`src/rtl/seg_scan_controller.sv`:
```
// Scan sequencer for a 3-digit multiplexed 7-segment display: slot timing, dead time,
// leading-zero blanking and frame-aligned value swap. Optional macro: SEG_SCAN_DIMMING_EN.
module seg_scan_controller #(
    parameter int SCAN_DIV     = 10000,
    parameter int BLANK_CYCLES = 100
) (
    input  logic        clk,
    input  logic        reset,
    input  logic [11:0] bcd_in,
    input  logic        load_valid,
    output logic        load_ready,
    input  logic        lz_blank,
`ifdef SEG_SCAN_DIMMING_EN
    input  logic [2:0]  brightness,
`endif
    output logic [3:0]  digit_code,
    output logic [1:0]  digit_sel,
    output logic [2:0]  digit_en,
    output logic        frame_done
);

    localparam int              CW        = (SCAN_DIV > 1) ? $clog2(SCAN_DIV) : 1;
    localparam logic [CW-1:0]   CNT_LAST  = CW'(SCAN_DIV - 1);
    localparam logic [CW-1:0]   BLANK_LEN = CW'(BLANK_CYCLES);

    typedef enum logic {ST_BLANK, ST_DRIVE} state_t;

    state_t      state_q, state_d;
    logic [CW-1:0] cnt_q, cnt_d;
    logic [1:0]  slot_q, slot_d;
    logic [11:0] active_q, active_d;
    logic [11:0] pending_q, pending_d;
    logic        pending_full_q, pending_full_d;
    logic        slot_en_q, slot_en_d;
    logic [3:0]  code_q, code_d;
    logic [2:0]  en_q, en_d;
    logic        frame_done_q, frame_done_d;
    logic        ready_q, ready_d;

    logic        wrap, boundary, accept, suppress, show, in_window;
    logic [3:0]  nib;

`ifdef SEG_SCAN_DIMMING_EN
    localparam logic [31:0] DRIVE_LEN = 32'(SCAN_DIV - BLANK_CYCLES);
    logic [2:0]  bright_q, bright_d;
    logic [31:0] win_len, win_off;
`endif

    always_comb begin
        wrap     = (cnt_q == CNT_LAST);
        boundary = wrap && (slot_q == 2'd2);
        accept   = load_valid && ready_q;

        cnt_d  = wrap ? '0 : cnt_q + CW'(1);
        slot_d = slot_q;
        if (wrap) begin
            slot_d = (slot_q >= 2'd2) ? 2'd0 : slot_q + 2'd1;
        end

        active_d       = active_q;
        pending_d      = pending_q;
        pending_full_d = pending_full_q;
        if (boundary && pending_full_q) begin
            active_d       = pending_q;
            pending_full_d = 1'b0;
        end
        // Accept and swap are exclusive: ready is low whenever pending is full.
        if (accept) begin
            pending_d      = bcd_in;
            pending_full_d = 1'b1;
        end

        // Digit for the slot about to start, taken from the post-swap value.
        case (slot_d)
            2'd0:    nib = active_d[3:0];
            2'd1:    nib = active_d[7:4];
            2'd2:    nib = active_d[11:8];
            default: nib = 4'hF;
        endcase
        suppress = lz_blank &&
                   (((slot_d == 2'd2) && (active_d[11:8] == 4'd0)) ||
                    ((slot_d == 2'd1) && (active_d[11:8] == 4'd0) && (active_d[7:4] == 4'd0)));
        show = (nib <= 4'd9) && !suppress;

        slot_en_d = slot_en_q;
        code_d    = code_q;
        if (wrap) begin
            slot_en_d = show;
            code_d    = show ? nib : 4'hF;
        end

        state_d = (cnt_d < BLANK_LEN) ? ST_BLANK : ST_DRIVE;

`ifdef SEG_SCAN_DIMMING_EN
        bright_d  = wrap ? brightness : bright_q;
        win_len   = ((32'(bright_d) + 32'd1) * DRIVE_LEN) >> 3;
        win_off   = 32'(cnt_d - BLANK_LEN);
        in_window = (win_off < win_len);
`else
        in_window = 1'b1;
`endif

        en_d = (state_d == ST_DRIVE && slot_en_d && in_window) ? (3'b001 << slot_d) : 3'b000;
        frame_done_d = boundary;
        ready_d      = !pending_full_d;
    end

    always_ff @(posedge clk) begin
        if (reset) begin
            state_q        <= ST_BLANK;
            cnt_q          <= '0;
            slot_q         <= 2'd0;
            active_q       <= 12'h000;
            pending_q      <= 12'h000;
            pending_full_q <= 1'b0;
            slot_en_q      <= 1'b1;
            code_q         <= 4'h0;
            en_q           <= 3'b000;
            frame_done_q   <= 1'b0;
            ready_q        <= 1'b1;
`ifdef SEG_SCAN_DIMMING_EN
            bright_q       <= brightness;
`endif
        end else begin
            state_q        <= state_d;
            cnt_q          <= cnt_d;
            slot_q         <= slot_d;
            active_q       <= active_d;
            pending_q      <= pending_d;
            pending_full_q <= pending_full_d;
            slot_en_q      <= slot_en_d;
            code_q         <= code_d;
            en_q           <= en_d;
            frame_done_q   <= frame_done_d;
            ready_q        <= ready_d;
`ifdef SEG_SCAN_DIMMING_EN
            bright_q       <= bright_d;
`endif
        end
    end

    assign load_ready = ready_q;
    assign digit_code = code_q;
    assign digit_sel  = slot_q;
    assign digit_en   = en_q;
    assign frame_done = frame_done_q;

endmodule

```
`config.mk`:
```
export PLATFORM = ihp-sg13g2
export DESIGN_NAME = seg_scan_controller
export DESIGN_NICKNAME = d
export VERILOG_FILES = /design/src/rtl/seg_scan_controller.sv
export SDC_FILE = /design/constraint.sdc
export NUM_CORES = 1
export LEC_CHECK = 0
export ABC_AREA = 1
export ABC_CLOCK_PERIOD_IN_PS = 3600
export BUFFER_PORTS_ARGS = -buffer_cell sg13g2_buf_2
export CORE_MARGIN = 17
export CORE_UTILIZATION = 62
export CTS_CLUSTER_SIZE = 4
export DETAILED_ROUTE_END_ITERATION = 8
export HOLD_SLACK_MARGIN = 0.05
export PLACE_DENSITY = 0.92
export SLEW_MARGIN = 20
export SYNTH_ARGS = -nofsm -noshare
export SYNTH_HDL_FRONTEND = slang
export SYNTH_SLANG_ARGS = --single-unit
export TNS_END_PERCENT = 30
```
`constraint.sdc`:
```
create_clock -name clk -period 3.6 [get_ports clk]
set_clock_uncertainty 0.2 [all_clocks]
set_input_delay 0.18 -clock clk [delete_from_list [all_inputs] [get_ports clk]]
set_output_delay 0.18 -clock clk [all_outputs]
set_load 0.01 [all_outputs]
```
==> summary.md, run 1 <==
| Metric | Value |
|---|---|
| Total track usage | 8.43% |
| Antenna Violating Nets Remaining | 0 |
| Leak Pwr | 126 nW |
| Core Rows | 22 |
| First drt pass iteration count | 4 |
| Initial DRC count | 138 |
| Slowest-stage cell, CP | nand4_1 |
| Slowest stage delay, CP | 270 ps |
| Final hold violation count | 0 |
| CTS H-tree depth | 3 |
| Io pins | 27 |
| Skew-Pair Late Insertion Delay | 240 ps |
| Critical Path Source | cnt_q[8]$_SDFF_PP0_ |
| Storage element area | 0.00250 mm² |
| Die width | 120 µm |
| CTS buffer count | 9 |
| Setup crit start kind | flop |
| Reg-to-reg slack, setup | 1440 ps |
| Fin worst setup slack | 1440 ps |
| Max Buffers Root-to-Sink | 2 |
| Max VDD drop | 2.12 mV |
| Slew @ Worst Pin | 287 ps |
| Layout area overhead | 22.3% |
| # resized after CTS | 0 |
| Worst reg-to-reg path cell count | 15 |
| Initial antenna violation count | 0 |
| Syn Inst Count | 301 |
| Top cell by count, worst path | nand2_1 |
| RSZ-0062 raised after global routing | no |
| Worst r2r src | cnt_q[8]$_SDFF_PP0_ |
| Largest net degree at the start of global routing | 9 |
| Clk root buf | buf_4 |
| Yosys top cell area share | 54.9% |
| Cell taking the most area after synthesis | dfrbpq_1 |
| Share of cells above drive strength 1 | 13.0% |
| Synth warn | 1 |
| Initial Util | 64.4% |
| Gr ovfl total | 0 |
| Final Critical Period | 2160 ps |
| Crit Path Category | flop to flop |
| HPWL after detailed placement | 5840 µm |
| Chip height | 120 µm |
| Full die area | 0.0143 mm² |
| Crit end category | flop |
| Footprint of the multi-input gates | 0.00178 mm² |
| Syn Area/Cell | 15.1 µm² |
| Slew Viols, Final | 0 |
| GP Congestion | 0.486 |
| First-pass GRT wire length | 13,400 µm |
| Critical Path End | digit_en[1]$_SDFF_PP0_ |
| Wire per inst | 19.6 µm |
| CP max FO | 8 |
| Most numerous cell in the Yosys netlist | nand2_1 |
| Worst EP required | 3500 ps |
| Max-fanout violation count | 0 |
| Vias per std cell | 5.27 |
| Clk slew on worst S/H paths | 50 ps |
| Worst R2R End | digit_en[1]$_SDFF_PP0_ |
| Status | finished, final reports clean |
| Post-synthesis cell type count | 24 |
| Final nets | 421 |
| Max Fclk | 0.462 GHz |
| Delay-heaviest family, CP | simple AND/OR/NAND/NOR gates |
| Crit path depth | 15 |
| Core Box Area | 0.00707 mm² |
| Filler cells | 292 |
| Setup_tns | 0 ps |
| PD cells | 190 mW/mm² |
| Synthesized area | 0.00455 mm² |
| Max Cap Viol | 0 |
| Most area-consuming cells after synthesis | dfrbpq_1 (55%), nand2_1 (8.3%), nor2_1 (6.7%), o21ai_1 (5.2%), a21oi_1 (4.8%) |
| Slew margin rel. | 88.6% |
| Synth cell count leaders | nand2_1 (52), dfrbpq_1 (51), nor2_1 (42) |
| Vias in the first global route | 2,270 |
| TritonCTS clock tree | done |
| Register bit total from synthesis | 51 |
| Sequential share of the synthesized area | 54.9% |
| CP Cell Sequence | nand2_1, inv_1, nand3_1, nor2b_2, nand4_1, buf_1, nand2_1, nand2_1, nand2_1, nand2_1, nor2_1, a21oi_2, nor2_2, nor2b_2, nor3_1 |
| Pre-CTS setup slack | 1490 ps |
| Post-CTS Hold Fix Bufs | 15 |
| DRC | 0 |
| Setup repair bufs after CTS | 0 |
| ANT cells | 0 |
| # Taps | 0 |
| HP Class | input pin to flop |
| Worst path arrival time | 2060 ps |
| Buf/Inv on CP | 2 |
| Vias post-DR | 2,149 |
| Total wire length | 8000 µm |
| Ys flop type | dfrbpq_1 |
| PortBufs | 26 |
| Setup-failing EPs final | 0 |
| CTS Sinks | 51 |
| Crit share post-route | 60.1% |
-- cell usage in the layout (no fill, tap or decap), types with 11 or more instances in the layout --
master / count
a21oi_1: 24
buf_2: 26
dfrbpq_1: 51
dlygate4sd3_1: 15
inv_1: 41
nand2_1: 52
nand3_1: 11
nor2_1: 42
nor3_1: 11
o21ai_1: 26
tiehi: 51
-- kinds of logic (layout without fill, tap and decap cells) --
| group | count (synthesis) | count (layout) | share of synthesized area [%] |
|---|---|---|---|
| DFF | 51 | 51 | 54.9 |
| xor gates and xnor gates | 5 | 5 | 1.59 |
| AOI/OAI and AO/OA | 52 | 52 | 10.6 |
| buffers and inverters | 45 | 102 | 5.78 |
| other | 1 | 51 | 0.159 |
| and+or+nand+nor | 147 | 147 | 27.0 |
-- layer usage --
layer   routed length (µm)  track usage [%]  up-vias  share of wire (%)
Metal1                   -                -     1163                  -
Metal2                4280             22.0      940                 53
Metal5                   0                0        -                  0
Metal4                 273                0        0                3.4
Metal3                3450             12.8       46                 43
-- registers in the layout, summed over array words and instances, names as in the netlist --
signal / count
cnt_q: 14
digit_en: 3
digit_code: 4
digit_sel: 2
frame_done: 1
pending_q: 12
load_ready: 1
active_q: 12
pending_full_q: 1
slot_en_q: 1
-- per-stage QoR --
step                power (mW)  cell area [µm²]  hold slack (ps)  util [%]  std cells
CTS                       1.05             5570             53.2      78.8        408
global route              1.08             5570             78.0      78.8        408
finish                    1.06             5570             57.6      78.8        408
floorplan                0.816             4920             55.9         -        351
global placement         0.828             5160             68.3      73.1        379
detailed placement       0.830             5160             77.9      73.1        379
-- how the worst min path moves through the flow --
stage                         from                   endpoint  slack, ps  cells past startpoint
3_3_place_gp   cnt_q[0]$_SDFF_PP0_        cnt_q[0]$_SDFF_PP0_         70                      1
5_1_grt                 load_valid      load_ready$_SDFF_PP1_         80                      4
2_1_floorplan  cnt_q[0]$_SDFF_PP0_        cnt_q[0]$_SDFF_PP0_         60                      1
3_5_place_dp   cnt_q[0]$_SDFF_PP0_        cnt_q[0]$_SDFF_PP0_         80                      1
6_report                load_valid  pending_full_q$_SDFF_PP0_         60                      5
4_1_cts                 load_valid  pending_full_q$_SDFF_PP0_         50                      5
-- where the power goes --
group          total, mW  internal, mW  switching [mW]
Sequential         0.783         0.778         0.00530
Clock              0.223        0.0964           0.127
Combinational     0.0487        0.0212          0.0275
-- tightest hold or removal path, stage by stage --
cell	delay, ps
buf_2	60
nand2_1	80
nand2_1	70
nand2_1	40
inv_1	30
-- final cells by class --
cell class | instances | share of cell area (%)
inverter | 37 | 3.65
multi-input combinational | 204 | 32.0
tie | 51 | 6.65
timing repair buffer | 51 | 9.94
clock buffer | 9 | 2.35
clock inverter | 5 | 0.489
sequential | 51 | 44.9
Power figures use the tool's default switching activity.
==> run 2: changes to the inputs <==
ABC_AREA = 0   (was 1)
ABC_CLOCK_PERIOD_IN_PS = 1800   (was 3600)
CORE_UTILIZATION = 53   (was 62)
PLACE_DENSITY = 0.84   (was 0.92)
clock period = 1.8 ns   (was 3.6 ns; I/O delays follow)
==> run 2 against run 1 <==
Net effect:
- global-route usage down 1.2 points
- total power is 99% higher
- sequential share of layout area decreased by 4.2 points
- sequential power grew 99%
- first-iteration DRC count decreased by 1.4%
- core utilization shrank 7.2 points
- cell count up 3.2%
- register-to-register slack got worse by 1300 ps
- clock power increased by 95%
- via count is 6.7% higher
- critical path type is now input pin to flop
==> summary.md, run 2 <==
| Metric | Value |
|---|---|
| CTS H-tree depth | 3 (unchanged) |
| Vias post-DR | 2,293 (+6.7%) |
| Vias in the first global route | 2,358 (+3.9%) |
| Max reg flops | 14 (unchanged) |
| CP Cell Sequence | dlygate4sd3_1, buf_2, buf_1, buf_1, buf_1, buf_1, a21oi_1, dlygate4sd3_1 |
| Top cell by count, worst path | buf_1 |
| Wire per inst | 19.0 µm (-3.0%) |
| Layout Cells excl Fill | 421 (+3.2%) |
| Crit Path Category | input pin to flop |
| Slew Viols, Final | 0 (unchanged) |
| HP Class | flop to flop |
| Most common cell after layout, fill and taps aside | nand2_1 |
| Initial Util | 56.1% (-8.3 points) |
| Final nets | 434 (+3.1%) |
| Synth warn | 1 (unchanged) |
| Die width | 129 µm (+8.0%) |
| Leak Pwr | 189 nW (+50%) |
| CTS Sinks | 51 (unchanged) |
| Io pins | 27 (unchanged) |
| Placed Cells | 378 (-0.26%) |
| Max VDD drop | 7.39 mV (+250%) |
| Most frequent cells in the layout | nand2_1 (61), tiehi (51), dfrbpq_1 (49), a21oi_1 (32), buf_2 (32) |
| Full die area | 0.0167 mm² (+17%) |
| Top Registers | cnt_q: 14 flops, active_q: 12 flops, pending_q: 12 flops |
| Synthesized area | 0.00481 mm² (+5.7%) |
| Most area-consuming cells after synthesis | dfrbpq_1 (52%), nand2_1 (9.2%), a21oi_1 (6.0%), mux2_1 (4.5%), nor2_1 (3.5%) |
| Largest net degree at the start of global routing | 9 (unchanged) |
| Total track usage | 7.25% (-1.2 points) |
| Register bit total from synthesis | 51 (unchanged) |
| Initial DRC count | 136 (-1.4%) |
| Total wire length | 8010 µm (+0.11%) |
| First drt pass iteration count | 4 (unchanged) |
| Fin worst setup slack | 105 ps (-1330 ps) |
| Worst path arrival time | 1610 ps (-450 ps) |
| Cell taking the most area after synthesis | dfrbpq_1 |
| Slowest-stage cell, CP | dlygate4sd3_1 |
| Chip height | 129 µm (+8.0%) |
| Antenna Violating Nets Remaining | 0 (unchanged) |
| Max Buffers Root-to-Sink | 2 (unchanged) |
| Clk root buf | buf_4 |
| Core Box Area | 0.00858 mm² (+21%) |
| Slew margin rel. | 92.1% (+3.5 points) |
| GP Congestion | 0.472 (-2.8%) |
| Ys flop type | dfrbpq_1 |
| Pre-CTS setup slack | -0.364 ps (-1490 ps) |
| PD cells | 342 mW/mm² (+80%) |
| TritonCTS clock tree | done |
| Most numerous cell in the Yosys netlist | nand2_1 |
| Crit end category | flop |
| Syn Area/Cell | 16.8 µm² (+11%) |
| ANT cells | 0 (unchanged) |
| Layout area overhead | 27.7% |
| Core Rows | 24 (+9.1%) |
| Status | finished, final reports clean |
| Largest Register | cnt_q |
| # Taps | 0 (unchanged) |
| Final Critical Period | 1700 ps |
| Initial antenna violation count | 0 (unchanged) |
| Setup-failing EPs final | 0 (unchanged) |
| Setup crit start kind | input pin |
| Final hold violation count | 0 (unchanged) |
| Post-synthesis cell type count | 29 (+21%) |
| Skew-Pair Late Insertion Delay | 230 ps (about the same) |
| Clk slew on worst S/H paths | 50 ps (about the same) |
| Max Fclk | 0.590 GHz |
| Synth cell count leaders | nand2_1 (61), dfrbpq_1 (51), a21oi_1 (32) |
| HPWL after detailed placement | 5720 µm (-2.0%) |
| CP max FO | 7 (-1) |
| Vias per std cell | 5.45 (+3.4%) |
| PortBufs | 26 (unchanged) |
| Syn Inst Count | 286 (-5.0%) |
| CTS buffer count | 9 (unchanged) |
| Share of cells above drive strength 1 | 11.6% (-1.4 points) |
| First-pass GRT wire length | 13,600 µm (+1.8%) |
| Max-fanout violation count | 0 (unchanged) |
| Crit share post-route | 94.2% |
| DRC | 0 (unchanged) |
| Worst EP required | 1710 ps (-1790 ps) |
| Max Cap Viol | 0 (unchanged) |
| Slew @ Worst Pin | 198 ps (-88.8 ps) |
| RSZ-0062 raised after global routing | no |
| Slowest stage delay, CP | 380 ps (+110 ps) |
| Gr ovfl total | 0 (unchanged) |
| Yosys top cell area share | 51.9% (-3.0 points) |
| Hold_ws | 103 ps (+45.3 ps) |
| Sequential share of the synthesized area | 51.9% (-3.0 points) |
[run 2: where the power goes]
| group | internal (mW) | switching [mW] |
|---|---|---|
| clock network | 0.193 | 0.242 |
| logic | 0.0525 | 0.0489 |
| registers | 1.55 | 0.0129 |
[run 2: final cells by class]
class                   count  area [µm²]
flip-flops and latches     51        2500
fillers                   389        2430
multi-input cells         211        2160
repair buffers             87         914
tie cells                  51         370
clock buffers               9         131
inverters                   7        38.1
clock inverters             5        27.2
[run 2: worst max-delay path: cells and delay by family]
family                 cells  cell delay [ps]
buffers and inverters      7             1450
AOI/OAI and AO/OA          1               60
[run 2: logic make-up (layout without fill, tap and decap cells)]
group	Yosys count	count (layout)	share of synthesized area, %
flip-flops	51	51	51.9
AO/OA/AOI/OAI	44	44	8.90
multiplexers	16	16	7.69
other	1	51	0.151
XOR/XNOR	15	15	4.52
AND/OR/NAND/NOR	136	136	23.6
buffers and inverters	23	108	3.24
[run 2: final timing paths]
check / start / endpoint / slack [ps] / cells after the start
setup / recovery: reset / pending_q[11]$_SDFFE_PP0P_ / 100 / 8
hold / removal: pending_q[7]$_SDFFE_PP0P_ / active_q[7]$_SDFF_PP0_ / 100 / 2
setup reg to reg: cnt_q[6]$_SDFF_PP0_ / slot_en_q$_SDFF_PP1_ / 120 / 8
hold reg to reg: pending_q[7]$_SDFFE_PP0P_ / active_q[7]$_SDFF_PP0_ / 100 / 2
[run 2: through the flow]
stage          util, %  power [mW]  area [µm²]  TNS [ps]
2_1_floorplan        -        1.62        5170         0
3_3_place_gp      64.5        1.65        5530         0
3_5_place_dp      64.5        1.65        5530    -0.364
4_1_cts           71.0        2.11        6090         0
5_1_grt           71.6        2.18        6150         0
6_report          71.6        2.10        6150         0
[run 2: timing repair]
action	in CTS	in global routing
gates resized for setup	0	7
pin swaps	1	4
endpoints found under the setup margin	2	13
setup buffers	2	4
hold buffers	23	0
hold endpoints to repair	32	0
[run 2: per-layer routing]
metal	routed length [µm]	part of all wire, %	up-vias	GRT usage [%]
Metal1	-	-	1236	-
Metal4	332	4.1	2	0
Metal2	4300	54	1003	19.2
Metal3	3360	42	52	10.8
Metal5	18	0.22	-	0
==> run 3: changes to the inputs <==
==> constraint.sdc (replaced) <==
create_clock -name clk -period 1.8 [get_ports clk]
set_clock_uncertainty 0.2 [all_clocks]
set_input_delay 0 -clock clk [delete_from_list [all_inputs] [get_ports clk]]
set_output_delay 0 -clock clk [all_outputs]
set_load 0.01 [all_outputs]
==> run 3 against run 2 <==
Net effect:
- sequential power about the same
- combinational power up 13%
- clock power is 0.9% higher
- global-route usage grew 0.11 points
- wire length up 5.0%
- clock-buffer cell count is the same
- critical endpoint is now slot_en_q$_SDFF_PP1_
==> summary.md, run 3 (synthesis results as in run 2) <==
| Metric | Value |
|---|---|
| Vias per std cell | 5.47 (+0.51%) |
| Largest net degree at the start of global routing | 9 (unchanged) |
| Max VDD drop | 4.79 mV (-35%) |
| Antenna Violating Nets Remaining | 0 (unchanged) |
| DRC | 0 (unchanged) |
| CP max FO | 5 (-2) |
| Setup-failing EPs final | 0 (unchanged) |
| Status | finished, final reports clean |
| GP Congestion | 0.471 (-0.19%) |
| Worst reg-to-reg path cell count | 8 (unchanged) |
| HP Class | input pin to flop |
| Wire per inst | 19.7 µm (+3.8%) |
| Critical Path Source | cnt_q[6]$_SDFF_PP0_ |
| Fin worst setup slack | 65.3 ps (-39.3 ps) |
| Most frequent cells in the layout | nand2_1 (61), tiehi (51), dfrbpq_1 (50), a21oi_1 (32) |
| Chip height | 129 µm (unchanged) |
| Crit end category | flop |
| PD cells | 340 mW/mm² (-0.62%) |
| Io pins | 27 (unchanged) |
| CTS Sinks | 51 (unchanged) |
| ANT cells | 0 (unchanged) |
| Clk slew on worst S/H paths | 50 ps (about the same) |
| CTS H-tree depth | 3 (unchanged) |
| Max Cap Viol | 0 (unchanged) |
| Final Critical Period | 1730 ps (+39.3 ps) |
| Pre-CTS setup slack | 17.5 ps (+17.9 ps) |
| Worst R2R End | slot_en_q$_SDFF_PP1_ |
| Filler cells | 369 (-5.1%) |
| Max Fclk | 0.576 GHz (-2.3%) |
| PortBufs | 26 (unchanged) |
| Worst EP required | 1710 ps (about the same) |
| First-pass GRT wire length | 13,800 µm (+1.6%) |
| Crit Path Category | flop to flop |
| Critical Path End | slot_en_q$_SDFF_PP1_ |
| Setup crit start kind | flop |
| Leak Pwr | 188 nW (-0.41%) |
| Reg-to-reg slack, setup | 70 ps (-50 ps) |
| Full die area | 0.0167 mm² (unchanged) |
| Gr ovfl total | 0 (unchanged) |
| Crit share post-route | 96.4% (+2.2 points) |
| Clk root buf | buf_4 |
| Core Rows | 24 (unchanged) |
| Vias in the first global route | 2,397 (+1.7%) |
| Share of cells above drive strength 1 | 9.86% (-1.8 points) |
| Skew-Pair Late Insertion Delay | 240 ps (about the same) |
| Total track usage | 7.36% (+0.11 points) |
| Worst r2r src | cnt_q[6]$_SDFF_PP0_ |
| HPWL after detailed placement | 5980 µm (+4.5%) |
| Setup_tns | 0 ps (unchanged) |
| Max reg flops | 14 (unchanged) |
| Core Box Area | 0.00858 mm² (unchanged) |
| Max Buffers Root-to-Sink | 2 (unchanged) |
| Slew margin rel. | 91.8% (-0.26 points) |
| TritonCTS clock tree | done |
| Slew @ Worst Pin | 204 ps (+6.50 ps) |
| Slew Viols, Final | 0 (unchanged) |
| Initial antenna violation count | 0 (unchanged) |
| Most common cell after layout, fill and taps aside | nand2_1 |
| # Taps | 0 (unchanged) |
| Max-fanout violation count | 0 (unchanged) |
| Initial DRC count | 128 (-5.9%) |
| Total wire length | 8410 µm (+5.0%) |
| Final hold violation count | 0 (unchanged) |
| Final nets | 439 (+1.2%) |
| Post-layout util | 72.7% (+1.0 points) |
| Worst path arrival time | 1650 ps (+40 ps) |
| Largest Register | cnt_q |
| Layout area overhead | 29.6% |
| Initial Util | 56.1% (unchanged) |
| Top Registers | cnt_q: 14 flops, active_q: 12 flops, pending_q: 12 flops |
| Die width | 129 µm (unchanged) |
| First drt pass iteration count | 4 (unchanged) |
| CTS buffer count | 9 (unchanged) |
| Vias post-DR | 2,332 (+1.7%) |
[run 3: cell types whose count changed in the layout (fill, tap and decap cells not counted), sizes merged]
cell	delta
buf	-3
dlygate4sd3	+8
[run 3: layout make-up]
type                       instances  area [µm²]  share of cell area [%]
clock inverter                     5        27.2                   0.437
tie                               51         370                    5.94
timing repair buffer              92        1020                    16.3
inverter                           7        38.1                   0.611
multi-input combinational        211        2150                    34.5
clock buffer                       9         131                    2.10
sequential                        51        2500                    40.1
[run 3: how the worst min path moves through the flow]
| stage | start | endpoint | slack [ps] | cells after the start |
|---|---|---|---|---|
| 2_1_floorplan | bcd_in[0] | pending_q[0]$_SDFFE_PP0P_ | -90 | 2 |
| 3_3_place_gp | reset | cnt_q[13]$_SDFF_PP0_ | -40 | 2 |
| 3_5_place_dp | reset | cnt_q[13]$_SDFF_PP0_ | -30 | 2 |
| 4_1_cts | reset | cnt_q[13]$_SDFF_PP0_ | 80 | 3 |
| 5_1_grt | reset | cnt_q[13]$_SDFF_PP0_ | 80 | 3 |
| 6_report | reset | cnt_q[13]$_SDFF_PP0_ | 90 | 3 |
[run 3: layer usage]
metal | up-vias | wire [µm] | GRT usage (%)
Metal4 | 0 | 351 | 0.0572
Metal1 | 1244 | - | -
Metal5 | - | 0 | 0
Metal2 | 1025 | 4580 | 19.6
Metal3 | 63 | 3480 | 10.9
[run 3: what timing repair did]
| action | CTS | global route |
|---|---|---|
| gates resized for setup | 0 | 1 |
| endpoints found under the setup margin | 1 | 4 |
| setup buffers | 2 | 2 |
| pin swaps | 1 | 3 |
| endpoints found under the hold margin | 35 | 0 |
| hold buffers | 31 | 0 |
[run 3: worst max-delay path, cell delays in order, from the launching register on]
cell and delay (ps):
dfrbpq_1 220, nor4_2 160, nand4_1 180, nor2_2 110, buf_8 110, mux4_1 220, mux2_1 140, o21ai_1 150
a21o_1 140
[run 3: where the power goes]
group          switching (mW)  internal (mW)
Sequential             0.0134           1.55
Combinational          0.0513         0.0626
Clock                   0.246          0.193
Total                   0.311           1.81
[run 3: metrics by stage]
stage,hold slack (ps),power (mW),area (µm²),std cells
finish,94.5,2.12,6230,426
global route,77.6,2.18,6230,426
CTS,78.6,2.12,6220,424
detailed placement,-31.2,1.65,5520,377
global placement,-39.8,1.65,5520,377
floorplan,-94.2,1.62,5170,336
